$ cat src/rtl/canny_pkg.sv
// ---------------------------------------------------------------------------
// canny_pkg
// Shared types and constants for the Canny front-end line buffering.
//   state_e    : sequencing state of the three-line buffer controller
//   NBANK      : number of line RAMs (one-hot write bank width)
//   FILL_LINES : complete lines that must be stored before output starts
// ---------------------------------------------------------------------------
package canny_pkg;

  typedef enum logic [1:0] {
    IDLE = 2'd0,
    FILL = 2'd1,
    RUN  = 2'd2
  } state_e;

  localparam int NBANK      = 3;
  localparam int FILL_LINES = 2;

endpackage

$ cat src/rtl/lb_bank_rot.sv
// ---------------------------------------------------------------------------
// lb_bank_rot
// One-hot write-bank rotator with a matching newest-line index.
// Ports:
//   clk, rst_b : pixel clock, asynchronous active-low reset
//   clear      : return to bank 0 (wins over advance)
//   advance    : step to the next bank (line end)
//   bank       : one-hot write bank, 001 -> 010 -> 100 -> 001
//   tap_sel    : index 0..NBANK-1 of the bank currently being written
// ---------------------------------------------------------------------------
module lb_bank_rot
  import canny_pkg::*;
(
  input  logic             clk,
  input  logic             rst_b,
  input  logic             clear,
  input  logic             advance,
  output logic [NBANK-1:0] bank,
  output logic [1:0]       tap_sel
);

  localparam logic [NBANK-1:0] BANK0   = {{(NBANK-1){1'b0}}, 1'b1};
  localparam logic [1:0]       TAP_MAX = 2'(NBANK - 1);

  logic [NBANK-1:0] bank_q, bank_d;
  logic [1:0]       tap_q, tap_d;

  always_comb begin
    bank_d = bank_q;
    tap_d  = tap_q;
    if (clear) begin
      bank_d = BANK0;
      tap_d  = '0;
    end else if (advance) begin
      bank_d = {bank_q[NBANK-2:0], bank_q[NBANK-1]};
      tap_d  = (tap_q == TAP_MAX) ? 2'd0 : tap_q + 2'd1;
    end
  end

  always_ff @(posedge clk or negedge rst_b) begin
    if (!rst_b) begin
      bank_q <= BANK0;
      tap_q  <= '0;
    end else begin
      bank_q <= bank_d;
      tap_q  <= tap_d;
    end
  end

  assign bank    = bank_q;
  assign tap_sel = tap_q;

endmodule

$ cat src/rtl/line3_ctrl.sv
// ---------------------------------------------------------------------------
// line3_ctrl
// Sequencing controller for the three-line buffer in the Canny front end.
// It turns sensor vvalid/hvalid into line-RAM write/read strobes and
// addresses, rotates the write bank at every line end, and emits a
// read-aligned pixel stream with frame/border flags for the 3x3 window.
// Ports:
//   clk, rst_b          : pixel clock, asynchronous active-low reset
//   vvalid, hvalid      : frame valid and line/pixel valid from the sensor
//   wr_en, wr_bank      : registered write strobe and one-hot bank select
//   wr_addr, rd_addr    : registered column address (read = write column)
//   tap_sel             : index of the bank holding the newest line
//   hsync, fsync        : output pixel valid / first output pixel of frame
//   ini_row, ini_column : first output row / column 0 of an output row
//   col_cnt, row_cnt    : coordinates of the current output pixel
//   ovf_err             : sticky, a line exceeded 2^AW pixels
// ---------------------------------------------------------------------------
module line3_ctrl
  import canny_pkg::*;
#(
  parameter int AW = 10,
  parameter int RW = 11
) (
  input  logic             clk,
  input  logic             rst_b,
  input  logic             vvalid,
  input  logic             hvalid,
  output logic             wr_en,
  output logic [NBANK-1:0] wr_bank,
  output logic [AW-1:0]    wr_addr,
  output logic [AW-1:0]    rd_addr,
  output logic [1:0]       tap_sel,
  output logic             hsync,
  output logic             fsync,
  output logic             ini_row,
  output logic             ini_column,
  output logic [AW-1:0]    col_cnt,
  output logic [RW-1:0]    row_cnt,
  output logic             ovf_err
);

  localparam logic [AW-1:0] ADDR_MAX = '1;
  localparam logic [RW-1:0] ROW_MAX  = '1;
  localparam logic [1:0]    FILL_END = 2'(FILL_LINES - 1);

  state_e          state_q, state_d;
  logic            vvalid_q, hvalid_q;
  logic [AW-1:0]   col_q, col_d;
  logic            line_ovf_q, line_ovf_d;
  logic [1:0]      lines_q, lines_d;
  logic [RW-1:0]   row_q, row_d;
  logic            wr_en_q, wr_en_d;
  logic [AW-1:0]   wr_addr_q, wr_addr_d;
  logic            ovf_err_q, ovf_err_d;
  logic            s1_vld_q, s1_vld_d;
  logic [RW-1:0]   s1_row_q, s1_row_d;
  logic            hsync_q, hsync_d;
  logic            fsync_q, fsync_d;
  logic [AW-1:0]   col_cnt_q, col_cnt_d;
  logic [RW-1:0]   row_cnt_q, row_cnt_d;

  logic            v_rise, v_fall, active, line_end;
  logic [AW-1:0]   col_base;
  logic            ovf_base;
  logic            rot_clear, rot_adv;

  // A rising edge of vvalid starts the frame in the same cycle, so the
  // column and overflow state seen by that cycle's pixel is the cleared one.
  assign v_rise   = vvalid & ~vvalid_q;
  assign v_fall   = ~vvalid & vvalid_q;
  assign active   = vvalid & ((state_q != IDLE) | v_rise);
  assign line_end = vvalid & (state_q != IDLE) & hvalid_q & ~hvalid;
  assign col_base = v_rise ? '0 : col_q;
  assign ovf_base = v_rise ? 1'b0 : line_ovf_q;

  // Sequencing and write side. Once a line has filled every RAM address the
  // address parks at the top, further pixels are dropped and flagged.
  always_comb begin
    state_d    = state_q;
    col_d      = col_q;
    line_ovf_d = line_ovf_q;
    lines_d    = lines_q;
    row_d      = row_q;
    wr_en_d    = 1'b0;
    wr_addr_d  = wr_addr_q;
    ovf_err_d  = ovf_err_q;
    rot_clear  = 1'b0;
    rot_adv    = 1'b0;

    if (v_fall) begin
      state_d    = IDLE;
      col_d      = '0;
      line_ovf_d = 1'b0;
      lines_d    = '0;
      row_d      = '0;
      wr_addr_d  = '0;
    end else if (active) begin
      if (v_rise) begin
        state_d    = FILL;
        col_d      = '0;
        line_ovf_d = 1'b0;
        lines_d    = '0;
        row_d      = '0;
        wr_addr_d  = '0;
        ovf_err_d  = 1'b0;
        rot_clear  = 1'b1;
      end
      if (hvalid) begin
        if (ovf_base) begin
          wr_addr_d = ADDR_MAX;
          ovf_err_d = 1'b1;
        end else begin
          wr_en_d   = 1'b1;
          wr_addr_d = col_base;
          if (col_base == ADDR_MAX) begin
            line_ovf_d = 1'b1;
          end else begin
            col_d = col_base + 1'b1;
          end
        end
      end else if (line_end) begin
        col_d      = '0;
        line_ovf_d = 1'b0;
        wr_addr_d  = '0;
        rot_adv    = 1'b1;
        if (state_q == FILL) begin
          if (lines_q == FILL_END) begin
            state_d = RUN;
          end else begin
            lines_d = lines_q + 2'd1;
          end
        end else if (row_q != ROW_MAX) begin
          row_d = row_q + 1'b1;
        end
      end
    end
  end

  // Output side: one stage matches the write register, the second matches
  // the RAM read latency. col_cnt tracks wr_addr one cycle later, so it
  // always names the column whose data is on the RAM output.
  always_comb begin
    s1_vld_d  = wr_en_d & (state_q == RUN);
    s1_row_d  = row_q;
    hsync_d   = s1_vld_q;
    col_cnt_d = wr_addr_q;
    row_cnt_d = s1_row_q;
    fsync_d   = s1_vld_q & (wr_addr_q == '0) & (s1_row_q == '0);
  end

  // vvalid_q resets high so a frame already in progress at reset release
  // is skipped until vvalid is seen low and rises again.
  always_ff @(posedge clk or negedge rst_b) begin
    if (!rst_b) begin
      state_q    <= IDLE;
      vvalid_q   <= 1'b1;
      hvalid_q   <= 1'b0;
      col_q      <= '0;
      line_ovf_q <= 1'b0;
      lines_q    <= '0;
      row_q      <= '0;
      wr_en_q    <= 1'b0;
      wr_addr_q  <= '0;
      ovf_err_q  <= 1'b0;
      s1_vld_q   <= 1'b0;
      s1_row_q   <= '0;
      hsync_q    <= 1'b0;
      fsync_q    <= 1'b0;
      col_cnt_q  <= '0;
      row_cnt_q  <= '0;
    end else begin
      state_q    <= state_d;
      vvalid_q   <= vvalid;
      hvalid_q   <= hvalid;
      col_q      <= col_d;
      line_ovf_q <= line_ovf_d;
      lines_q    <= lines_d;
      row_q      <= row_d;
      wr_en_q    <= wr_en_d;
      wr_addr_q  <= wr_addr_d;
      ovf_err_q  <= ovf_err_d;
      s1_vld_q   <= s1_vld_d;
      s1_row_q   <= s1_row_d;
      hsync_q    <= hsync_d;
      fsync_q    <= fsync_d;
      col_cnt_q  <= col_cnt_d;
      row_cnt_q  <= row_cnt_d;
    end
  end

  lb_bank_rot u_bank_rot (
    .clk     (clk),
    .rst_b   (rst_b),
    .clear   (rot_clear),
    .advance (rot_adv),
    .bank    (wr_bank),
    .tap_sel (tap_sel)
  );

  assign wr_en      = wr_en_q;
  assign wr_addr    = wr_addr_q;
  assign rd_addr    = wr_addr_q;
  assign hsync      = hsync_q;
  assign fsync      = fsync_q;
  assign col_cnt    = col_cnt_q;
  assign row_cnt    = row_cnt_q;
  assign ovf_err    = ovf_err_q;
  assign ini_row    = (row_cnt_q == '0) & hsync_q;
  assign ini_column = (col_cnt_q == '0) & hsync_q;

endmodule

$ cat config.mk
export PLATFORM = asap7
export DESIGN_NAME = line3_ctrl
export DESIGN_NICKNAME = d
export VERILOG_FILES = /design/src/rtl/canny_pkg.sv /design/src/rtl/lb_bank_rot.sv /design/src/rtl/line3_ctrl.sv
export SDC_FILE = /design/constraint.sdc
export NUM_CORES = 1
export LEC_CHECK = 0
export BUFFER_PORTS_ARGS = -buffer_cell BUFx2_ASAP7_75t_R
export CAP_MARGIN = 10
export CORE_ASPECT_RATIO = 1.5
export CORE_MARGIN = 1
export CORE_UTILIZATION = 41
export CORNER = TC
export DETAILED_ROUTE_END_ITERATION = 8
export PLACE_DENSITY = 0.71
export SETUP_SLACK_MARGIN = 40.0
export SYNTH_ARGS = -nofsm -noshare
export SYNTH_HDL_FRONTEND = slang
export SYNTH_SLANG_ARGS = --single-unit
export TNS_END_PERCENT = 5
$ cat constraint.sdc
# times in ps, capacitances in fF
create_clock -name clk -period 305 [get_ports clk]
set_clock_uncertainty 20 [all_clocks]
set_input_delay 15.25 -clock clk [delete_from_list [all_inputs] [get_ports clk]]
set_output_delay 15.25 -clock clk [all_outputs]
set_load 2 [all_outputs]
==> results.md, run 1 <==
* Clock Sinks at 80
* Global-route wire length before repair at around 1800 um
* Boundary Pins at 56
* Avg Vias per Cell at roughly 6.1
* DRC violations left at 0
* Distinct cells, synth at 37
* Outcome: finished clean
* Max_cap viols at 0
* DR pass1 iterations at 2
* Register area share after synthesis at 54.0%
* Crit Path Class: flip-flop to flip-flop
* Residual overflow from global routing at 0
* Die W at 11.6 um
* Most frequent cells in the layout: 81 x INVx1, 80 x DFFASRHQNx1, 80 x TIEHIx1
* Largest net degree at the start of global routing at 61
* Diodes inserted at 0
* Flops & latches, synth at 80
* Core Region at 133 um2
* Total GRT Usage at 7.42%
* RePlAce Congestion at 0.529
* Top-area cell type share of the netlist area at between 50% and 60%
* Routed via count at 3974
* Hold Path Class: input pin to flip-flop
* Initial core utilization at 42.1%
* Count of buffer and inverter cells on the critical path at 1
* Arr. time, crit path at 333 ps
* Area leader, netlist: DFFASRHQNx1
* Number of H-tree levels at 3
* CTS tree: built
* Worst-path maximum fanout at 6
* Hold path depth at 3
* Crit-path max cell delay at 75 ps
* Crit path time final at roughly 300 ps
* Worst rel slew slack at 62.9%
* Fin Hold WS at 9.11 ps
* Tcrit/Tclk final at between 90% and 100%
* Root Driver: BUFx4
* Number of global-route vias before repair at ~3800
* Cell area after layout at 70.1 um2
* Mean post-synth cell area at 0.148 um2
* Share of layout cells above drive strength 1 at between 20% and 30%
* Commonest non-fill, non-tap cell in the layout: INVx1
* Critical Path Source Type: flip-flop
* Clock Latency Late Sink at 64 ps
* Peak VDD IR at roughly 2400 uV
* Worst path depth at 6
* Setup_tns at 0 ps
* Drt wl/cell at between 1.5 and 2 um
* Setup violations, final at 0
* Final wirelength at 1100 um
* Initial drt markers at 176
* Synth warn at 1
* Row count at 52
* CP top delay family: compound AO/OA/AOI/OAI gates
* CP Capture Type: flip-flop
* Register-to-Register Setup Slack at 11 ps
* Num CTS Buffers at 9
* RSZ-0062 raised after global routing: yes
* Final hold violations at 0
* Layout Nets at approximately 550
* Fillcell total at between 700 and 800
* Synth top area cells: DFFASRHQNx1 54%, INVx1 6.3%, AO21x1 6.1%
* Static Leak at slightly above 50 nW
* Die area at 189 um2
* Port-buffer cells at 55
* CP cell instances: BUFx3 -> AO211x2 -> OR4x1 -> OA211x2 -> AO21x1 -> AO221x1
* Critical-path top delay cell: DFFASRHQNx1
* Post-route ant nets at 0
* Post-synthesis cell count at 379
* Final Max Slew Viols at 0
* Dpl cell area at 67.0 um2
* Max Clk Rate at approximately 3400 MHz
* Required time of the worst setup path at between 300 and 400 ps
* Clock-pin slew on the worst setup and hold paths at 27 ps
* Reg2reg path depth at 6
* Pwr Density at ~6600 mW/mm2
* Slew @ Worst Pin at between 100 and 150 ps
* Die H at 16.3 um
* Layout area overhead at 24.8%
* Netlist Area Pre-Place at 56.2 um2
* Clock buffer depth at 2
* Dpl hpwl at 858 um
## registers in the layout, indices dropped and copies added, names as in the netlist
name,count
col_cnt,10
vvalid_q,1
row_cnt_d,11
row_q,11
line_ovf_q,1
lines_q,2
u_bank_rot.tap_sel,2
fsync,1
hvalid_q,1
u_bank_rot.bank,3
state_q,2
col_q,10
wr_en,1
ovf_err,1
rd_addr,10
hsync,1
hsync_d,1
row_cnt,11
## per-layer routing
metal  vias to the layer above  share of wire [%]  routed length (um)  GRT usage, %
M3                         233                 57                 626          17.2
M5                           0                2.0                  22          1.85
M7                           -                  0                   0             0
M4                          29                8.6                  95          1.77
M1                        1521                  -                   -             -
M6                           0                  0                   0             0
M2                        2191                 32                 357          14.9
## worst register-to-register path, stage delays in order (launching register included)
cell	delay [ps]
DFFASRHQNx1	75
BUFx3	33
AO211x2	37
OR4x1	42
OA211x2	33
AO21x1	22
AO221x1	27
## layout make-up
type	count	area (um2)	share of cell area (%)
clock inverter	5	0.467	0.665
sequential	80	30.3	43.2
inverter	82	3.62	5.16
tie	80	3.50	4.99
timing repair buffer	96	7.49	10.7
clock buffer	11	1.30	1.85
tap	104	3.03	4.32
multi-input combinational	194	20.4	29.1
## logic make-up after synthesis
group,Yosys count,synth area share (%)
buffers and inverters,104,9.94
and+or+nand+nor,97,16.5
AOI/OAI and AO/OA,95,18.9
DFF,80,54.0
xor gates and xnor gates,2,0.571
other,1,0.0778
## where the power goes
group	leakage [nW]	internal (W)	switching, W
Sequential	11.5	0.000182	0.00000499
Clock	2.18	0.0000866	0.000112
Combinational	37.6	0.0000270	0.0000471
## cells in the mapped netlist
| library cell | count |
|---|---|
| BUFx2 | 15 |
| AND4x2 | 1 |
| OR3x2 | 1 |
| AOI21x1 | 6 |
| AND5x1 | 6 |
| OAI21x1 | 10 |
| AND3x1 | 14 |
| OA21x2 | 15 |
| OA211x2 | 3 |
| AOI221x1 | 3 |
| OR4x1 | 11 |
| OR5x1 | 2 |
| DFFASRHQNx1 | 80 |
| BUFx3 | 2 |
| AO33x2 | 2 |
| NOR3x1 | 2 |
| AOI22x1 | 2 |
| OAI22x1 | 2 |
| XNOR2x2 | 2 |
| AO221x1 | 5 |
| BUFx4f | 1 |
| AND2x2 | 10 |
| TIEHIx1 | 1 |
| OR2x2 | 5 |
| AO21x1 | 39 |
| INVx3 | 1 |
| NAND2x1 | 13 |
| OA22x2 | 1 |
| AOI211x1 | 1 |
| OR3x1 | 14 |
| INVx1 | 81 |
| AO32x1 | 4 |
| NAND2x2 | 1 |
| BUFx6f | 4 |
| NOR2x1 | 5 |
| AND4x1 | 12 |
| AO211x2 | 2 |
## final timing paths
check / from / end
min: vvalid / ovf_err
max: vvalid_q / col_q[5]
min reg2reg: hsync_d / hsync
max reg2reg: vvalid_q / col_q[5]
min in group asynchronous: rst_b / row_q[4]
max in group asynchronous: rst_b / vvalid_q
## stage by stage
stage | total power (W) | util (%) | std cells | setup slack, ps
floorplan | 0.000245 | - | 458 | 10.7
global placement | 0.000262 | 50.2 | 620 | 14.2
finish | 0.000460 | 52.6 | 652 | 10.7
detailed placement | 0.000263 | 50.2 | 620 | 10.7
global route | 0.000476 | 52.6 | 652 | 6.24
CTS | 0.000462 | 52.4 | 650 | 13.0
## what timing repair did
action,4_1_cts,5_1_grt
setup endpoints to repair,38,41
resized for setup,3,0
endpoints found under the hold margin,27,6
hold buffers,11,1
pin swaps,9,1
setup buffers,3,1
(Power assumes the default switching activity.)
==> inputs of run 2 (changes only) <==
==> constraint.sdc (replaced) <==
# times in ps, capacitances in fF
create_clock -name clk -period 340 [get_ports clk]
set_clock_uncertainty 20 [all_clocks]
set_input_delay 17 -clock clk [delete_from_list [all_inputs] [get_ports clk]]
set_output_delay 17 -clock clk [all_outputs]
set_load 2 [all_outputs]
==> run 2 against run 1 <==
  * The run now ends with negative hold slack unresolved
  * Worst setup slack improved by 26 ps
  * Die area did not move
  * Sequential power fell by 10%
  * Critical path type unchanged
  * Critical endpoint unchanged
  * Largest power group is now registers
==> results.md, run 2 (synthesis results as in run 1) <==
* Max_cap viols at 0 (unchanged)
* Critical-path top delay cell: DFFASRHQNx1
* Row count at 52 (unchanged)
* RSZ-0062 raised after global routing: yes
* Worst rel slew slack at 66.9% (+4.0 points)
* Final Max Slew Viols at 0 (unchanged)
* Combinational fraction of design power at 16.4% (+0.3 points)
* Crit Path Class: flip-flop to flip-flop
* Slew @ Worst Pin at 106 ps (-12.7 ps)
* Share of layout cells above drive strength 1 at 29.0% (+0.21 points)
* Dpl hpwl at 822 um (-4.1%)
* Cell area after layout at 70.0 um2 (-0.19%)
* Reg2reg start: vvalid_q
* Root Driver: BUFx4
* Register-to-Register Setup Slack at 37 ps (+26 ps)
* Max Clk Rate at 3300 MHz (-2.9%)
* DRC violations left at 0 (unchanged)
* Final wirelength at 1090 um (-1.3%)
* Initial drt markers at 127 (-28%)
* Setup violations, final at 0 (unchanged)
* Layout area overhead at 24.5%
* Die H at 16.3 um (unchanged)
* Avg Vias per Cell at 6.16 (+1.1%)
* Port-buffer cells at 55 (unchanged)
* Clock-pin slew on the worst setup and hold paths at 29 ps (+2 ps)
* Clock Latency Late Sink at 66 ps (+2 ps)
* Layout Nets at 543 (-0.73%)
* Worst-path maximum fanout at 8 (+2)
* Diodes inserted at 0 (unchanged)
* Overall Power at 0.000402 W (-13%)
* Internal at 0.000248 W (-16%)
* Required time of the worst setup path at 380 ps (+36 ps)
* Num CTS Buffers at 9 (unchanged)
* Peak VDD IR at 2100 uV (-12%)
* Reg2reg path depth at 6 (unchanged)
* Net Sw Power at 0.000154 W (-6.2%)
* Boundary Pins at 56 (unchanged)
* Arr. time, crit path at 343 ps (+10 ps)
* Crit-path max cell delay at 82 ps (+7 ps)
* Drt wl/cell at 1.68 um (-0.66%)
* Clock power share at 41.8% (-1.5 points)
* RePlAce Congestion at 0.531 (+0.44%)
* Pwr Density at 5750 mW/mm2 (-12%)
* Number of global-route vias before repair at 3711 (-3.1%)
* Core Region at 133 um2 (unchanged)
* DR pass1 iterations at 3 (+1)
* Outcome: complete, but fails checks
* Initial core utilization at 42.1% (unchanged)
* Static Leak at 50.6 nW (-1.4%)
* Die area at 189 um2 (unchanged)
* Post-route ant nets at 0 (unchanged)
* Fin Hold WS at -2.31 ps (-11.4 ps)
* Final hold violations at 9 (+9)
* Final core occ at 52.5% (-0.098 points)
* Commonest non-fill, non-tap cell in the layout: INVx1
* Fillcell total at 701 (-2.0%)
* Largest net degree at the start of global routing at 63 (+3.3%)
* CP Capture Type: flip-flop
* Dpl cell area at 65.8 um2 (-1.7%)
* Critical Path Source Type: flip-flop
* Clock Sinks at 80 (unchanged)
* CP cell instances: BUFx6f -> AO211x2 -> OR4x1 -> OA211x2 -> AO21x1 -> AO221x1
* Total GRT Usage at 7.19% (-0.23 points)
* Setup_tns at 0 ps (unchanged)
* Crit path time final at 303 ps (+8.67 ps)
* Residual overflow from global routing at 0 (unchanged)
* Hold Path Class: input pin to async pin
* Most frequent cells in the layout: 81 x INVx1, 80 x DFFASRHQNx1, 80 x TIEHIx1
* Worst r2r dst: col_q[5]
* Global-route wire length before repair at 1750 um (-4.1%)
* CTS tree: built
* Clock buffer depth at 2 (unchanged)
* Routed via count at 3994 (+0.50%)
* Failing checks: negative hold slack
* Die W at 11.6 um (unchanged)
* Seq pwr share at 41.7% (+1.1 points)
* Number of H-tree levels at 3 (unchanged)
* Switching share of power at 38.4% (+2.6 points)
* Tcrit/Tclk final at 89.1% (-7.4 points)
run 2: changes by cell type in the layout (fill, tap and decap cells not counted), moves of 2 or more:
cell and change:
INVx5 +2, AO21x2 +3, AO21x1 -3, BUFx3 -4
run 2: layout make-up:
type                       count  area [um2]  area share [%]
tie                           80        3.50            5.00
clock buffer                   9       0.919            1.31
clock inverter                 7       0.889            1.27
inverter                      82        3.62            5.17
sequential                    80        30.3            43.3
tap                          104        3.03            4.33
multi-input combinational    194        20.5            29.3
timing repair buffer          92        7.22            10.3
run 2: metrics by stage:
| stage | setup slack, ps | std cells |
|---|---|---|
| 3_5_place_dp | 22.6 | 607 |
| 2_1_floorplan | 45.7 | 458 |
| 4_1_cts | 34.5 | 636 |
| 5_1_grt | 32.3 | 648 |
| 6_report | 37.1 | 648 |
| 3_3_place_gp | 33.9 | 607 |
run 2: worst max-delay path, delay by kind of cell (launching register included):
kind / cells / cell delay, ps
compound gates: 4 / 119
flops: 1 / 82
simple gates: 1 / 41
buf+inv: 1 / 32
run 2: what timing repair did:
item	4_1_cts	5_1_grt
hold endpoints to repair	35	0
pin swaps	1	7
setup endpoints to repair	18	25
hold buffers	11	0
gates resized for setup	4	4
setup buffers	2	12
run 2: power groups by stage:
| stage | combinational, W | clock (W) | sequential, W |
|---|---|---|---|
| 6_report | 0.0000661 | 0.000168 | 0.000168 |
| 3_5_place_dp | 0.0000591 | 0 | 0.000173 |
| 3_3_place_gp | 0.0000586 | 0 | 0.000173 |
| 4_1_cts | 0.0000622 | 0.000170 | 0.000168 |
| 5_1_grt | 0.0000698 | 0.000178 | 0.000168 |
| 2_1_floorplan | 0.0000471 | 0 | 0.000173 |
run 2: worst max path at each step:
| stage | startpoint | slack, ps | cells after the start | endpoint |
|---|---|---|---|---|
| after floorplan | row_q[1] | 46 | 5 | row_q[9] |
| after global placement | vvalid_q | 34 | 5 | col_q[7] |
| after detailed placement | vvalid_q | 23 | 5 | col_q[6] |
| after CTS | vvalid_q | 35 | 6 | col_q[4] |
| after global routing | vvalid_q | 32 | 6 | col_q[5] |
| final | vvalid_q | 37 | 6 | col_q[5] |
run 2: layer usage:
metal,track usage (%),routed length (um),vias up
M5,2.56,27,0
M4,1.33,87,31
M6,0,0,0
M1,-,-,1513
M3,16.2,611,232
M7,0,0,-
M2,14.8,361,2218
==> inputs of run 3 (changes only) <==
--- a/config.mk
+++ b/config.mk
@@ -5,7 +5,7 @@
 export SDC_FILE = /design/constraint.sdc
 export NUM_CORES = 1
 export LEC_CHECK = 0
-export BUFFER_PORTS_ARGS = -buffer_cell BUFx2_ASAP7_75t_R
+export BUFFER_PORTS_ARGS = -buffer_cell BUFx4_ASAP7_75t_R
 export CAP_MARGIN = 10
 export CORE_ASPECT_RATIO = 1.5
 export CORE_MARGIN = 1
==> run 3 against run 2 <==
  * The run now ends clean
  * Critical endpoint is now row_q[7]
  * Highest routed layer unchanged
  * Critical path type unchanged
  * Sequential share of layout area did not move
  * Via count fell by 1.4%
  * Fmax down 0.71%
  * Hold slack better by 6.0 ps
  * Flip-flop and latch count stayed put
  * Sequential power about the same
  * Clock power hardly changed
==> results.md, run 3 (synthesis results as in run 1) <==
* Outcome: finished clean
* Diodes inserted at 0 (unchanged)
* Initial core utilization at 42.1% (unchanged)
* RePlAce Congestion at 0.538 (+1.2%)
* CP Capture Type: flip-flop
* Max_cap viols at 0 (unchanged)
* Final Max Slew Viols at 0 (unchanged)
* M3 wire len at 625 um (+2.3%)
* M2 Wirelength at 359 um (-0.55%)
* Fillcell total at 719 (+2.6%)
* Crit path time final at 305 ps (+2.18 ps)
* Core Region at 133 um2 (unchanged)
* CTS tree: built
* Commonest non-fill, non-tap cell in the layout: INVx1
* Arr. time, crit path at 334 ps (-9 ps)
* Final hold violations at 0 (-9)
* Avg Vias per Cell at 6.21 (+0.75%)
* Port-buffer cells at 55 (unchanged)
* Layout Nets at 530 (-2.4%)
* Global-route wire length before repair at 1830 um (+4.5%)
* Boundary Pins at 56 (unchanged)
* Residual overflow from global routing at 0 (unchanged)
* Setup_tns at 0 ps (unchanged)
* Pwr Density at 5700 mW/mm2 (-0.78%)
* Clock-pin slew on the worst setup and hold paths at 25 ps (-4 ps)
* Die W at 11.6 um (unchanged)
* Static Leak at 53.3 nW (+5.3%)
* Setup violations, final at 0 (unchanged)
* Layout area overhead at 24.5% (unchanged)
* Total GRT Usage at 7.52% (+0.33 points)
* Max Clk Rate at 3280 MHz (-0.71%)
* Worst rel slew slack at 66.2% (-0.68 points)
* Slew @ Worst Pin at 108 ps (+2.18 ps)
* Dpl cell area at 67.3 um2 (+2.2%)
* DR pass1 iterations at 6 (+3)
* Largest net degree at the start of global routing at 64 (+1.6%)
* Tcrit/Tclk final at 89.7% (+0.64 points)
* Footprint of the multi-input gates at 20.3 um2 (-0.78%)
* Root Driver: BUFx4
* Clock buffer depth at 2 (unchanged)
* Clock Latency Late Sink at 64 ps (-2 ps)
* Worst-path maximum fanout at 6 (-2)
* Number of global-route vias before repair at 3737 (+0.70%)
* Die H at 16.3 um (unchanged)
* Final wirelength at 1120 um (+2.7%)
* Initial drt markers at 120 (-5.5%)
* Routed via count at 3937 (-1.4%)
* Drt wl/cell at 1.76 um (+4.9%)
* Dpl hpwl at 829 um (+0.77%)
* Hold Path Class: input pin to flip-flop
* Crit Path Class: flip-flop to flip-flop
* Required time of the worst setup path at 369 ps (-11 ps)
* Share of layout cells above drive strength 1 at 26.6% (-2.4 points)
* Number of H-tree levels at 3 (unchanged)
* Cell area after layout at 70.0 um2 (unchanged)
* Reg area at 30.3 um2 (unchanged)
* Row count at 52 (unchanged)
* Post-route ant nets at 0 (unchanged)
* Overall Power at 0.000399 W (-0.78%)
* Most frequent cells in the layout: 81 x INVx1, 80 x DFFASRHQNx1, 80 x TIEHIx1
* RSZ-0062 raised after global routing: yes
* Peak VDD IR at 2530 uV (+20%)
* DRC violations left at 0 (unchanged)
* Die area at 189 um2 (unchanged)
* M4 WL at 98 um (+13%)
* Critical Path Source Type: flip-flop
* Clock Sinks at 80 (unchanged)
* Num CTS Buffers at 9 (unchanged)
-- run 3: through the flow --
| step | instances | hold slack (ps) | util, % | setup slack, ps |
|---|---|---|---|---|
| 6_report | 634 | 3.65 | 52.5 | 34.9 |
| 5_1_grt | 634 | 1.78 | 52.5 | 24.9 |
| 4_1_cts | 634 | 0.957 | 52.4 | 32.6 |
| 3_5_place_dp | 606 | 17.8 | 50.4 | 25.7 |
| 3_3_place_gp | 606 | 18.0 | 50.4 | 34.1 |
| 2_1_floorplan | 458 | -29.7 | - | 45.7 |
-- run 3: cell type report --
cell class | instances | area share [%]
multi-input cells | 194 | 29.1
clock inverters | 4 | 0.500
tie cells | 80 | 5.00
clock buffers | 11 | 1.71
well taps | 104 | 4.33
flip-flops and latches | 80 | 43.3
repair buffers | 79 | 10.9
inverters | 82 | 5.17
-- run 3: report_power, final --
part / switching (W) / total [W] / internal, W / leakage, nW
clock: 0.0000966 / 0.000165 / 0.0000687 / 1.86
sequential: 0.00000454 / 0.000168 / 0.000163 / 11.5
combinational: 0.0000415 / 0.0000659 / 0.0000243 / 40.0
-- run 3: worst paths after layout --
check                           startpoint    endpoint  slack, ps  depth (start not counted)
worst min-delay path                hvalid    hvalid_q          4                          4
min in group asynchronous            rst_b    vvalid_q         13                          6
worst max register to register    row_q[2]    row_q[7]         35                          5
worst min register to register     hsync_d       hsync         27                          1
worst max-delay path              row_q[2]    row_q[7]         35                          5
max in group asynchronous            rst_b  state_q[1]        232                          6
-- run 3: what timing repair did --
| action | 4_1_cts | 5_1_grt |
|---|---|---|
| endpoints found under the hold margin | 77 | 0 |
| setup buffers | 1 | 0 |
| setup endpoints to repair | 19 | 27 |
| hold buffers | 12 | 0 |
| pin swaps | 1 | 1 |
-- run 3: worst max-delay path, stage by stage (launching register included) --
cell,delay [ps]
DFFASRHQNx1,76
OR4x1,60
OR3x1,48
OR2x2,36
OAI21x1,14
AND4x2,36
-- run 3: layer usage --
layer	part of all wire, %	GRT usage [%]
M7	0	0
M6	0	0
M5	3.0	2.30
M4	8.8	1.96
M3	56	16.8
M2	32	15.4
